===== src/rtl/cpu_pkg.sv =====
// rtl/cpu_pkg.sv - shared CPU constants: instruction geometry and opcodes
package cpu_pkg;

  localparam int INSTR_W_DEFAULT  = 15;
  localparam int OPCODE_W_DEFAULT = 5;

  // Opcodes decoded by the control unit
  localparam logic [OPCODE_W_DEFAULT-1:0] OP_NOP   = 5'h00;
  localparam logic [OPCODE_W_DEFAULT-1:0] OP_LOAD  = 5'h01;
  localparam logic [OPCODE_W_DEFAULT-1:0] OP_STORE = 5'h02;
  localparam logic [OPCODE_W_DEFAULT-1:0] OP_ADD   = 5'h03;
  localparam logic [OPCODE_W_DEFAULT-1:0] OP_SUB   = 5'h04;
  localparam logic [OPCODE_W_DEFAULT-1:0] OP_JUMP  = 5'h08;
  localparam logic [OPCODE_W_DEFAULT-1:0] OP_JZ    = 5'h09;
  localparam logic [OPCODE_W_DEFAULT-1:0] OP_HALT  = 5'h1F;

endpackage


===== src/rtl/instr_queue_mem.sv =====
// rtl/instr_queue_mem.sv - DEPTH x INSTR_W register array, one write port, async read
module instr_queue_mem
  import cpu_pkg::*;
#(
  parameter int INSTR_W = INSTR_W_DEFAULT,
  parameter int DEPTH   = 4,
  localparam int AW     = $clog2(DEPTH)
) (
  input  logic               clk,
  input  logic               reset,
  input  logic               we,
  input  logic [AW-1:0]      waddr,
  input  logic [INSTR_W-1:0] wdata,
  input  logic [AW-1:0]      raddr,
  output logic [INSTR_W-1:0] rdata
);

  logic [INSTR_W-1:0] mem [DEPTH];

  // Storage: cleared on reset, written one entry per cycle
  always_ff @(posedge clk or posedge reset) begin
    if (reset) begin
      for (int i = 0; i < DEPTH; i++) mem[i] <= '0;
    end else if (we) begin
      mem[waddr] <= wdata;
    end
  end

  assign rdata = mem[raddr];

endmodule


===== src/rtl/instruction_queue.sv =====
// rtl/instruction_queue.sv - first-word-fall-through instruction queue with field split
module instruction_queue
  import cpu_pkg::*;
#(
  parameter int INSTR_W  = INSTR_W_DEFAULT,
  parameter int DEPTH    = 4,
  parameter int OPCODE_W = OPCODE_W_DEFAULT,
  localparam int AW      = $clog2(DEPTH),
  localparam int CW      = $clog2(DEPTH + 1)
) (
  input  logic                  clk,
  input  logic                  reset,
  input  logic                  flush,
  input  logic                  in_valid,
  output logic                  in_ready,
  input  logic [INSTR_W-1:0]    in_instr,
  output logic                  out_valid,
  input  logic                  out_ready,
  output logic [INSTR_W-1:0]    out_instr,
  output logic [OPCODE_W-1:0]   out_opcode,
  output logic [INSTR_W-OPCODE_W-1:0] out_operand,
  output logic [CW-1:0]         count,
  output logic                  overrun
);

  localparam logic [CW-1:0] FULL_COUNT = CW'(DEPTH);

  logic [AW-1:0]      rd_ptr;
  logic [AW-1:0]      wr_ptr;
  logic [INSTR_W-1:0] head;
  logic               push;
  logic               pop;

  assign in_ready  = (count < FULL_COUNT);
  assign out_valid = (count != '0);
  assign push      = in_valid && in_ready;
  assign pop       = out_valid && out_ready;

  instr_queue_mem #(
    .INSTR_W (INSTR_W),
    .DEPTH   (DEPTH)
  ) u_mem (
    .clk   (clk),
    .reset (reset),
    .we    (push && !flush),
    .waddr (wr_ptr),
    .wdata (in_instr),
    .raddr (rd_ptr),
    .rdata (head)
  );

  // Pointers, occupancy and sticky overrun; flush beats any same-cycle push/pop
  always_ff @(posedge clk or posedge reset) begin
    if (reset) begin
      rd_ptr  <= '0;
      wr_ptr  <= '0;
      count   <= '0;
      overrun <= 1'b0;
    end else if (flush) begin
      rd_ptr  <= '0;
      wr_ptr  <= '0;
      count   <= '0;
      overrun <= 1'b0;
    end else begin
      if (push) wr_ptr <= wr_ptr + 1'b1;
      if (pop)  rd_ptr <= rd_ptr + 1'b1;
      case ({push, pop})
        2'b10:   count <= count + 1'b1;
        2'b01:   count <= count - 1'b1;
        default: count <= count;
      endcase
      if (in_valid && !in_ready) overrun <= 1'b1;
    end
  end

  assign out_instr   = out_valid ? head : '0;
  assign out_opcode  = out_instr[INSTR_W-1 -: OPCODE_W];
  assign out_operand = out_instr[INSTR_W-OPCODE_W-1:0];

endmodule


===== config.mk =====
export PLATFORM = ihp-sg13g2
export DESIGN_NAME = instruction_queue
export DESIGN_NICKNAME = d
export VERILOG_FILES = /design/src/rtl/cpu_pkg.sv /design/src/rtl/instr_queue_mem.sv /design/src/rtl/instruction_queue.sv
export SDC_FILE = /design/constraint.sdc
export NUM_CORES = 1
export LEC_CHECK = 0
export ABC_AREA = 1
export ABC_CLOCK_PERIOD_IN_PS = 1600
export BUFFER_PORTS_ARGS = -buffer_cell sg13g2_buf_2
export CORE_MARGIN = 20
export CORE_UTILIZATION = 40
export CTS_CLUSTER_DIAMETER = 40
export DETAILED_ROUTE_END_ITERATION = 8
export SYNTH_ARGS = -nofsm -noshare
export SYNTH_HDL_FRONTEND = slang
export SYNTH_HIERARCHICAL = 1
export SYNTH_SLANG_ARGS = --single-unit

===== constraint.sdc =====
create_clock -name clk -period 1.6 [get_ports clk]
set_clock_uncertainty 0.15 [all_clocks]
set_input_delay 0.32 -clock clk [delete_from_list [all_inputs] [get_ports clk]]
set_output_delay 0.32 -clock clk [all_outputs]
set_load 0.02 [all_outputs]

==> flow_metrics.py, run 1 <==
metrics = {
    "status": {
        "run_status": "finished, violations left",
        "failed_checks": "max-fanout violations, negative setup slack",
    },
    "floorplanning": {
        "n_tap_cell": 0,
        "die_x_um": 174,
        "fp.coreArea_um2": 17100,
        "placement_rows": 34,
        "die-area_um2": 30300,
        "start_util_pct": 41.9,
        "fp.dieH_um": 174,
        "io-pin-count": 56,
    },
    "cells_and_area": {
        "post-route-util_pct": 50.2,
        "post_route_cells_drive_above_1_share_pct": 31.1,
        "multiInputGateArea_um2": 3230,
        "seq_area_um2": 3330,
        "synthToLayoutAreaGrowth_pct": 19.9,
        "layout.cells.non_filler": 604,
        "nets": 614,
        "num-fill-cells": 1014,
        "n_antenna_cell": 0,
    },
    "sta": {
        "period_share_pct": 106,
        "rsz_0062_raised_after_global_routing": "true",
        "timing.final.setup_violations": 30,
        "timing_max_transition_violations_final": 0,
        "final.setup.worst_slack_ns": -0.0902,
        "whs_ns": 0.0307,
        "worstMarginPinSlew_ns": 0.332,
        "timing.max_slew.rel_slack_pct": 86.8,
        "layout_min_cycle_time_ns": 1.69,
        "drv_fanout": 1,
        "final_hold_viol_count": 0,
        "max_freq_ghz": 0.592,
    },
    "critical_path": {
        "crit_path_max_cell_delay_ns": 0.23,
        "arrival_ns": 1.22,
        "critical_path.max_fanout": 8,
        "critical_path.most_common_cell": "buf_8",
        "worst_r2r_path_depth": 8,
        "path_delay_family": "simple AND/OR/NAND/NOR gates",
        "crit_chain": "inv_4, buf_8, nand2_1, nor2b_1, nor2_1, nor2b_2, buf_8",
        "setup.worst_path.class": "flip-flop to output pin",
        "worst_ep_required_time_ns": 1.13,
        "regToRegEndpoint": "u_mem/mem[20]$_DFFE_PP0P_",
        "critical_path.reg2reg.startpoint": "count[2]$_DFFE_PP0P_",
        "cpMaxStageDelayCell": "dfrbpq_2",
        "end_kind": "output pin",
        "critical_path.startpoint_type": "flip-flop",
        "path_buf_inv": 3,
        "r2r_setup_slack_ns": 0.19,
    },
    "yosys": {
        "yosys.area.top_type": "dfrbpq_1",
        "syn_area_um2": 7190,
        "synth_top_cell_area_share_pct": 46.4,
        "syn_area_per_cell_um2": 14.2,
        "yosys_register_bits": 68,
        "postSynthNetCount": 525,
        "synth.distinct_cells": 22,
        "netlist_top_cells_area": "dfrbpq_1 46%, nand2_1 20%, nand2_2 8.0%",
        "postSynthCellCount": 505,
        "ys_seq_area_share_pct": 46.4,
        "ys.flop_type": "dfrbpq_1",
        "synth-warning-count": 4,
    },
    "pwr": {
        "power.leakage_uw": 0.593,
        "internal-power_uw": 5660,
        "peakVddDrop_v": 0.0119,
        "clock_power_share_pct": 16.1,
        "netSwitchingPower_uw": 2270,
        "pwr-share-comb_pct": 39.4,
        "switching_share_pct": 28.6,
        "power.sequential.fraction_pct": 44.5,
        "pwr_density_cell_nw_per_um2": 921,
    },
    "clock_tree": {
        "clk_transition_reported_paths_ns": 0.03,
        "cts_buffers": 17,
        "clockBufferDepth": 2,
        "worst_skew_pair.late_latency_ns": 0.33,
        "cts_tree": "done",
        "numClockSinks": 68,
        "cts_root_buffer": "buf_4",
        "h-tree-depth": 4,
    },
    "min_path": {
        "worstHoldEndpoint": "u_mem/mem[13]$_DFFE_PP0P_",
        "worstHoldStart": "in_instr[13]",
        "min-delay-path-class": "primary input to flip-flop",
        "holdPathStages": 3,
    },
    "place": {
        "dp.final_hpwl_um": 11000,
        "io_buffers": 55,
        "placedCellCount": 571,
        "placement.setup.worst_slack_ns": 0.0694,
        "routabilityCongestion": 0.532,
    },
    "drt": {
        "drcViolationCount": 0,
        "detail-route-antenna-nets": 0,
        "drt_pre_antenna_iters": 4,
        "detail_route.iter0.violations": 208,
        "totalWireLength_um": 14700,
        "routed-via-count": 3385,
        "route.detailed.wl_per_inst_um": 24.3,
        "vias_cell": 5.60,
    },
    "global_route": {
        "antenna_found_initial": 0,
        "grt.overflow.total": 0,
        "maximum_number_of_pins_on_one_net_before_global_route_repair": 17,
        "grt_util_all_layers_pct": 6.70,
        "grt_pass1_vias": 3576,
        "grt_first_pass_wirelength_um": 23000,
    },
    "job": {
        "drv_cap": 0,
    },
}
==> synth_stat cells (2+ instances only) <==
| master | n |
|---|---|
| buf_16 | 3 |
| nor3_1 | 2 |
| nor2_1 | 21 |
| buf_2 | 10 |
| buf_8 | 7 |
| inv_1 | 15 |
| inv_2 | 2 |
| a21oi_1 | 7 |
| nand2_1 | 201 |
| nor2b_1 | 45 |
| buf_4 | 6 |
| nand3_1 | 37 |
| nor2_2 | 3 |
| buf_1 | 16 |
| nand2_2 | 53 |
| o21ai_1 | 4 |
| dfrbpq_1 | 68 |
==> flip-flops by register name (all words and copies together) (netlist names) <==
register	count
overrun	1
count	3
rd_ptr	2
u_mem/mem	60
wr_ptr	2
==> cell type report <==
cell class | count | area share, %
clock inverters | 12 | 0.758
flip-flops and latches | 68 | 38.7
inverters | 19 | 1.77
repair buffers | 112 | 16.8
clock buffers | 17 | 4.55
multi-input cells | 376 | 37.4
==> power groups by stage <==
stage | combinational (uW) | clock [uW] | sequential, uW
after CTS | 2860 | 1290 | 3540
after global routing | 3370 | 1370 | 3590
final | 3130 | 1280 | 3530
after floorplan | 1740 | 0 | 3480
after global placement | 2320 | 0 | 3540
after detailed placement | 2350 | 0 | 3550
==> stage by stage <==
stage | instance area, um2 | total power (uW) | TNS, ns
floorplan | 7190 | 5220 | 0
detailed placement | 7520 | 5900 | 0
global route | 8620 | 8330 | -4.83
finish | 8620 | 7940 | -1.83
CTS | 8410 | 7690 | -2.44
global placement | 7520 | 5850 | 0
==> worst min-delay path: stages <==
cell	delay (ns)
buf_2	0.08
nand2_1	0.04
nand2_1	0.04
==> cells in the final DEF, fill, tap and decap left out <==
cell and instances:
nand2_1 189, dfrbpq_1 66, nand2_2 65, buf_2 46, buf_8 44, nand3_1 37
buf_1 34, nor2b_1 29, inv_1 25, nor2_1 19, nor2b_2 16, a21oi_1 7
nor2_2 5, o21ai_1 4, inv_4 3, nor3_1 2, buf_4 2, dfrbpq_2 2
inv_2 2, buf_16 2, nand3b_1 1, and3_1 1, or2_1 1, dlygate4sd3_1 1
inv_16 1
==> timing repair <==
action | CTS | global route
hold buffers | 1 | 0
setup endpoints to repair | 30 | 30
hold endpoints to repair | 1 | 0
setup buffers | 2 | 1
pin swaps | 3 | 3
resized for setup | 59 | 22
==> logic make-up after synthesis <==
logic type	count (synthesis)	share of synthesized area, %
compound gates	11	1.39
buf+inv	61	10.3
flops	68	46.4
simple gates	365	42.0
==> metal layers <==
layer | track usage (%) | routed length [um] | part of all wire (%)
Metal2 | 16.7 | 7780 | 53
Metal3 | 10.6 | 6380 | 43
Metal4 | 0.253 | 488 | 3.3
Metal5 | 0 | 33 | 0.22
==> worst max-delay path by stage <==
stage	start	endpoint	slack, ns	cells after the start
after floorplan	count[2]$_DFFE_PP0P_	out_opcode[0]	0.13	6
after global placement	in_valid	u_mem/mem[5]$_DFFE_PP0P_	0.10	7
after detailed placement	in_valid	u_mem/mem[20]$_DFFE_PP0P_	0.07	8
after CTS	rd_ptr[0]$_DFFE_PP0P_	out_operand[7]	-0.10	7
after global routing	rd_ptr[0]$_DFFE_PP0P_	out_operand[5]	-0.19	8
final	rd_ptr[0]$_DFFE_PP0P_	out_instr[6]	-0.09	7
No activity file was read; power rests on OpenSTA's default activity.
==> run 2, diff against run 1 <==
Settings changed: BUFFER_PORTS_ARGS -buffer_cell sg13g2_buf_2 to unset, CTS_CLUSTER_DIAMETER 40 to 150, DONT_BUFFER_PORTS set to 1, SLEW_MARGIN set to 10.
==> run 2 against run 1 <==
  * The flow still finishes with violations (max-fanout violations, negative setup slack)
  * Total power is 4.2% lower
  * First-iteration DRC count is 41% lower
  * Register-to-register slack worse by 0.03 ns
  * Wire length is 5.1% lower
  * Flip-flop and latch count stayed put
  * Critical path depth is 1 higher
  * Sequential power hardly changed
  * Clock power hardly changed
  * Final cell count is 3.5% lower
  * Sequential share of layout area is 1.0 points higher
  * Fmax is 1.4% higher
  * Critical endpoint is now out_instr[1]
  * Largest cell class unchanged
==> flow_metrics.py, run 2 (synthesized netlist as in run 1, its figures left out) <==
metrics = {
    "sta": {
        "final_hold_viol_count": 0,
        "period_share_pct": 104,
        "timing.max_slew.rel_slack_pct": 87.5,
        "max_freq_ghz": 0.600,
        "timing.setup.tns_ns": -1.37,
        "layout_min_cycle_time_ns": 1.67,
        "rsz_0062_raised_after_global_routing": "true",
        "drv_fanout": 1,
        "timing_max_transition_violations_final": 0,
        "worstMarginPinSlew_ns": 0.312,
        "timing.final.setup_violations": 30,
        "final.setup.worst_slack_ns": -0.0664,
    },
    "floorplanning": {
        "fp.dieH_um": 174,
        "io-pin-count": 56,
        "die-area_um2": 30300,
        "start_util_pct": 41.9,
        "placement_rows": 34,
        "fp.coreArea_um2": 17100,
        "n_tap_cell": 0,
        "die_x_um": 174,
    },
    "critical_path": {
        "critical_path.max_fanout": 8,
        "crit_chain": "buf_8, buf_16, nand2_2, nand2_2, nor2b_1, nor2_1, nor2b_2, buf_8",
        "path_buf_inv": 3,
        "cpMaxStageDelayCell": "dfrbpq_2",
        "path_delay_family": "simple AND/OR/NAND/NOR gates",
        "end_kind": "output pin",
        "critical_path.startpoint_type": "flip-flop",
        "crit_path_max_cell_delay_ns": 0.26,
        "worst_ep_required_time_ns": 1.13,
        "setup.worst_path.class": "flip-flop to output pin",
        "arrival_ns": 1.20,
    },
    "clock_tree": {
        "cts_buffers": 17,
        "h-tree-depth": 4,
        "worst_skew_pair.late_latency_ns": 0.33,
        "cts_root_buffer": "buf_4",
        "numClockSinks": 68,
        "clk_transition_reported_paths_ns": 0.03,
        "cts_tree": "done",
        "clockBufferDepth": 2,
    },
    "global_route": {
        "maximum_number_of_pins_on_one_net_before_global_route_repair": 17,
        "grt_pass1_vias": 3462,
        "grt_util_all_layers_pct": 6.50,
        "grt.overflow.total": 0,
        "grt_most_used_layer": "Metal2",
        "grt_util_metal3_pct": 9.97,
        "grt.metal4_usage_pct": 0.208,
        "metal2_usage_pct": 16.6,
        "grt_first_pass_wirelength_um": 22600,
        "antenna_found_initial": 0,
    },
    "cells_and_area": {
        "mostFrequentLayoutCells": "186 x nand2_1, 68 x nand2_2, 65 x dfrbpq_1",
        "n_antenna_cell": 0,
        "reg_top3": "u_mem/mem x60, count x3",
        "nets": 593,
        "post_route_cells_drive_above_1_share_pct": 25.6,
        "mostFrequentLayoutCell": "nand2_1",
        "largest_register": "u_mem/mem",
        "seq_area_um2": 3340,
        "largest_register_ff_count": 60,
        "num-fill-cells": 992,
        "synthToLayoutAreaGrowth_pct": 17.0,
        "multiInputGateArea_um2": 3230,
    },
    "drt": {
        "detail_route.iter0.violations": 122,
        "route.detailed.wl_per_inst_um": 23.9,
        "vias_cell": 5.69,
        "drcViolationCount": 0,
        "drt_pre_antenna_iters": 4,
        "detail-route-antenna-nets": 0,
        "totalWireLength_um": 13900,
        "routed-via-count": 3319,
    },
    "pwr": {
        "power.leakage_uw": 0.607,
        "peakVddDrop_v": 0.0400,
        "pwr_density_cell_nw_per_um2": 905,
    },
    "place": {
        "dp.final_hpwl_um": 10300,
        "routabilityCongestion": 0.516,
        "io_buffers": 0,
        "placement.setup.worst_slack_ns": 0.110,
    },
    "job": {
        "drv_cap": 0,
    },
    "status": {
        "failed_checks": "max-fanout violations, negative setup slack",
        "run_status": "finished, violations left",
    },
    "min_path": {
        "min-delay-path-class": "primary input to flip-flop",
    },
}
-- run 2: changes by cell type in the layout (fill, tap and decap cells not counted), sizes merged --
| cell | change |
|---|---|
| dlygate4sd3 | +16 |
| buf | -37 |
-- run 2: timing repair --
item / 4_1_cts / 5_1_grt
setup endpoints to repair: 30 / 30
hold endpoints to repair: 64 / 0
resized for setup: 42 / 19
gates cloned: 0 / 0
hold buffers: 17 / 0
pin swaps: 2 / 5
setup buffers: 2 / 0
-- run 2: area by class of cell --
class | instances | share of cell area, %
Timing Repair Buffer | 91 | 14.6
Inverter | 19 | 1.90
Clock buffer | 17 | 4.66
Sequential cell | 68 | 39.7
Multi-Input combinational cell | 376 | 38.4
Clock inverter | 12 | 0.777
-- run 2: worst paths after layout --
path | cells after the start | from | slack (ns) | end
worst max-delay path | 8 | rd_ptr[0]$_DFFE_PP0P_ | -0.07 | out_instr[1]
worst min-delay path | 2 | out_ready | 0.02 | rd_ptr[0]$_DFFE_PP0P_
worst max register to register | 9 | count[2]$_DFFE_PP0P_ | 0.16 | u_mem/mem[47]$_DFFE_PP0P_
worst min register to register | 2 | u_mem/mem[59]$_DFFE_PP0P_ | 0.14 | u_mem/mem[59]$_DFFE_PP0P_
max in group asynchronous | 3 | reset | 0.82 | u_mem/mem[38]$_DFFE_PP0P_
min in group asynchronous | 1 | reset | 0.04 | u_mem/mem[58]$_DFFE_PP0P_
-- run 2: where the power goes --
part	internal [uW]	total, uW	switching [uW]
combinational	1420	2780	1360
sequential	3240	3540	304
clock	776	1280	501
total	5430	7600	2170
-- run 2: metal layers --
metal   vias to the layer above  routed length, um
Metal5                        -                 22
Metal4                        4                382
Metal3                       74               6050
Metal2                     1508               7480
Metal1                     1733                  -
-- run 2: stage by stage --
step / total power, uW / hold WS [ns] / instance area [um2] / cells / utilization, %
2_1_floorplan: 5220 / 0.115 / 7190 / 505 / -
3_3_place_gp: 5980 / 0.125 / 7380 / 535 / 43.0
3_5_place_dp: 6010 / 0.130 / 7380 / 535 / 43.0
4_1_cts: 7570 / 0.0165 / 8290 / 583 / 48.3
5_1_grt: 7990 / 0.0223 / 8400 / 583 / 49.0
6_report: 7600 / 0.0239 / 8400 / 583 / 49.0
==> run 3, diff against run 2 <==
Settings changed: SKIP_LAST_GASP set to 1, SYNTH_HIERARCHICAL 1 to unset.
==> run 3 against run 2 <==
  * The run ends with max-fanout violations unresolved
  * Via count shrank 14%
  * Combinational power shrank 5%
  * Synthesized area shrank 15%
  * Final cell count shrank 18%
  * Die area shrank 12%
  * Synthesized cell count shrank 20%
  * Setup slack gained 0.076 ns
  * Hold slack lost 0.015 ns
  * Sequential power shrank 1%
  * Highest routed layer unchanged
==> flow_metrics.py, run 3 <==
metrics = {
    "global_route": {
        "grt_util_metal3_pct": 9.57,
        "antenna_found_initial": 0,
        "grt.overflow.total": 0,
        "grt.metal4_usage_pct": 0,
        "grt_util_all_layers_pct": 6.15,
        "grt_most_used_layer": "Metal2",
        "grt_first_pass_wirelength_um": 18200,
        "metal2_usage_pct": 15.8,
        "maximum_number_of_pins_on_one_net_before_global_route_repair": 17,
        "grt_pass1_vias": 2828,
    },
    "floorplanning": {
        "fp.dieH_um": 163,
        "placement_rows": 31,
        "n_tap_cell": 0,
        "start_util_pct": 42.3,
        "die_x_um": 163,
        "fp.coreArea_um2": 14400,
        "io-pin-count": 56,
        "die-area_um2": 26700,
    },
    "sta": {
        "layout_min_cycle_time_ns": 1.59,
        "worstMarginPinSlew_ns": 0.389,
        "timing.final.setup_violations": 0,
        "rsz_0062_raised_after_global_routing": "true",
        "drv_fanout": 1,
        "final_hold_viol_count": 0,
        "final.setup.worst_slack_ns": 0.00967,
        "timing.max_slew.rel_slack_pct": 84.5,
        "period_share_pct": 99.4,
        "max_freq_ghz": 0.629,
        "timing.setup.tns_ns": 0,
        "timing_max_transition_violations_final": 0,
    },
    "place": {
        "placement.setup.worst_slack_ns": 0.112,
        "io_buffers": 0,
        "dp.final_hpwl_um": 8330,
        "placedCellCount": 434,
        "routabilityCongestion": 0.484,
    },
    "cells_and_area": {
        "num-fill-cells": 788,
        "mostFrequentLayoutCell": "o21ai_1",
        "n_antenna_cell": 0,
        "largest_register_ff_count": 60,
        "synthToLayoutAreaGrowth_pct": 26.4,
        "multiInputGateArea_um2": 2300,
        "nets": 486,
        "largest_register": "u_mem.mem",
        "post_route_cells_drive_above_1_share_pct": 20.8,
        "mostFrequentLayoutCells": "80 x o21ai_1, 66 x nand2_1, 65 x dfrbpq_1",
        "reg_top3": "u_mem.mem x60, count x3",
        "seq_area_um2": 3340,
        "layout.cells.non_filler": 476,
    },
    "critical_path": {
        "crit_path_max_cell_delay_ns": 0.21,
        "critical_path.startpoint_type": "flip-flop",
        "r2r_setup_slack_ns": 0.19,
        "arrival_ns": 1.12,
        "cpMaxStageDelayCell": "dfrbpq_2",
        "worst_ep_required_time_ns": 1.13,
        "end_kind": "output pin",
        "critical_path.max_fanout": 7,
        "path_buf_inv": 4,
        "crit_chain": "inv_4, buf_16, buf_16, nand2b_1, nand3_1, a21oi_2, buf_8",
        "critical_path.most_common_cell": "buf_16",
        "setup.worst_path.class": "flip-flop to output pin",
        "path_delay_family": "buffers and inverters",
    },
    "drt": {
        "detail_route.iter0.violations": 140,
        "metal3_layer_wire_length_in_the_routed_design_um": 5110,
        "drt_pre_antenna_iters": 4,
        "drcViolationCount": 0,
        "wl_metal4_um": 93,
        "totalWireLength_um": 12000,
        "detail-route-antenna-nets": 0,
        "vias_cell": 5.98,
        "route.detailed.wl_per_inst_um": 25.3,
        "routed-via-count": 2847,
        "wirelength_metal2_um": 6810,
    },
    "pwr": {
        "netSwitchingPower_uw": 2100,
        "internal-power_uw": 5310,
        "clock_power_share_pct": 17.1,
        "pwr-share-comb_pct": 35.7,
        "power.sequential.fraction_pct": 47.2,
        "switching_share_pct": 28.3,
        "pwr_density_cell_nw_per_um2": 962,
        "power_uw": 7410,
        "peakVddDrop_v": 0.0124,
        "power.leakage_uw": 0.480,
    },
    "yosys": {
        "yosys_register_bits": 68,
        "leading_cell_types_by_count_after_synthesis": "80 x o21ai_1, 68 x dfrbpq_1, 66 x nand2_1, 43 x inv_1, 37 x a21oi_1",
        "postSynthCellCount": 404,
        "synth.distinct_cells": 17,
        "ys.flop_type": "dfrbpq_1",
        "syn_area_per_cell_um2": 15.1,
        "yosys.area.top_type": "dfrbpq_1",
        "synth_top_cell_area_share_pct": 54.7,
        "postSynthNetCount": 424,
        "synth_most_common_cell": "o21ai_1",
        "synth-warning-count": 1,
        "netlist_top_cells_area": "dfrbpq_1 55%, o21ai_1 12%, nand2_1 7.9%",
        "syn_area_um2": 6090,
        "ys_seq_area_share_pct": 54.7,
    },
    "job": {
        "drv_cap": 0,
    },
    "clock_tree": {
        "clockBufferDepth": 2,
        "clk_transition_reported_paths_ns": 0.03,
        "cts_buffers": 17,
        "cts_root_buffer": "buf_4",
        "cts_tree": "done",
        "worst_skew_pair.late_latency_ns": 0.33,
        "h-tree-depth": 4,
        "numClockSinks": 68,
    },
    "min_path": {
        "min-delay-path-class": "primary input to flip-flop",
    },
    "status": {
        "failed_checks": "max-fanout violations",
        "run_status": "finished, violations left",
    },
}
run 3: cell count changes in the layout (fill, tap and decap cells not counted), moves of 4 or more:
cell           previous run  this run
buf_16                    1         5
inv_1                    25        51
buf_2                    13         9
nand3_1                  37        22
nor2_1                   21         4
buf_1                    37        32
o21ai_1                   4        80
nand2_2                  68         5
nor2b_2                  15         0
a21oi_2                   0        27
dlygate4sd3_1            17        12
nand2_1                 186        66
nand2b_1                  0        31
nor2b_1                  30         0
run 3: area by class of cell:
class / count / area share, %
repair buffers: 85 / 17.3
multi-input cells: 250 / 29.9
clock inverters: 12 / 0.848
inverters: 44 / 3.56
clock buffers: 17 / 5.09
flip-flops and latches: 68 / 43.3
run 3: repair_timing:
item,4_1_cts,5_1_grt
setup buffers,0,1
hold buffers,10,2
endpoints found under the hold margin,15,6
resized for setup,42,38
pin swaps,4,16
setup endpoints to repair,30,30
gates cloned,0,0
run 3: power by group through the flow:
stage | sequential (uW) | combinational (uW) | clock, uW
after floorplan | 3450 | 1400 | 0
after global placement | 3490 | 2190 | 0
after detailed placement | 3510 | 2220 | 0
after CTS | 3490 | 2430 | 1290
after global routing | 3550 | 2850 | 1360
final | 3500 | 2640 | 1270
run 3: cell families (layout without fill, tap and decap cells):
group                  after synthesis  count (layout)  share of synthesized area [%]
and+or+nand+nor                    133             133                           18.0
AOI/OAI and AO/OA                  117             117                           17.4
buffers and inverters               86             158                           9.89
DFF                                 68              68                           54.7
run 3: path summary, 6_finish.rpt:
path / endpoint / depth (start not counted) / start
hold / removal: u_mem.mem[59]$_DFFE_PP0P_ / 2 / in_instr[14]
setup reg to reg: u_mem.mem[45]$_DFFE_PP0P_ / 6 / count[2]$_DFFE_PP0P_
min in group asynchronous: u_mem.mem[13]$_DFFE_PP0P_ / 1 / reset
hold reg to reg: u_mem.mem[33]$_DFFE_PP0P_ / 2 / u_mem.mem[33]$_DFFE_PP0P_
setup / recovery: out_instr[2] / 7 / rd_ptr[0]$_DFFE_PP0P_
max in group asynchronous: u_mem.mem[17]$_DFFE_PP0P_ / 3 / reset
run 3: routing by layer:
layer / share of wire, % / up-vias
Metal5: 0.17 / -
Metal4: 0.77 / 4
Metal3: 42 / 35
Metal2: 57 / 1322
Metal1: - / 1486
run 3: per-stage QoR:
step | instance area [um2] | hold WS, ns | utilization [%]
final | 7700 | 0.00866 | 53.5
after global routing | 7700 | -0.00192 | 53.5
after CTS | 7350 | 0.000638 | 51.0
after detailed placement | 6540 | 0.129 | 45.4
after global placement | 6540 | 0.126 | 45.4
after floorplan | 6090 | 0.114 | -
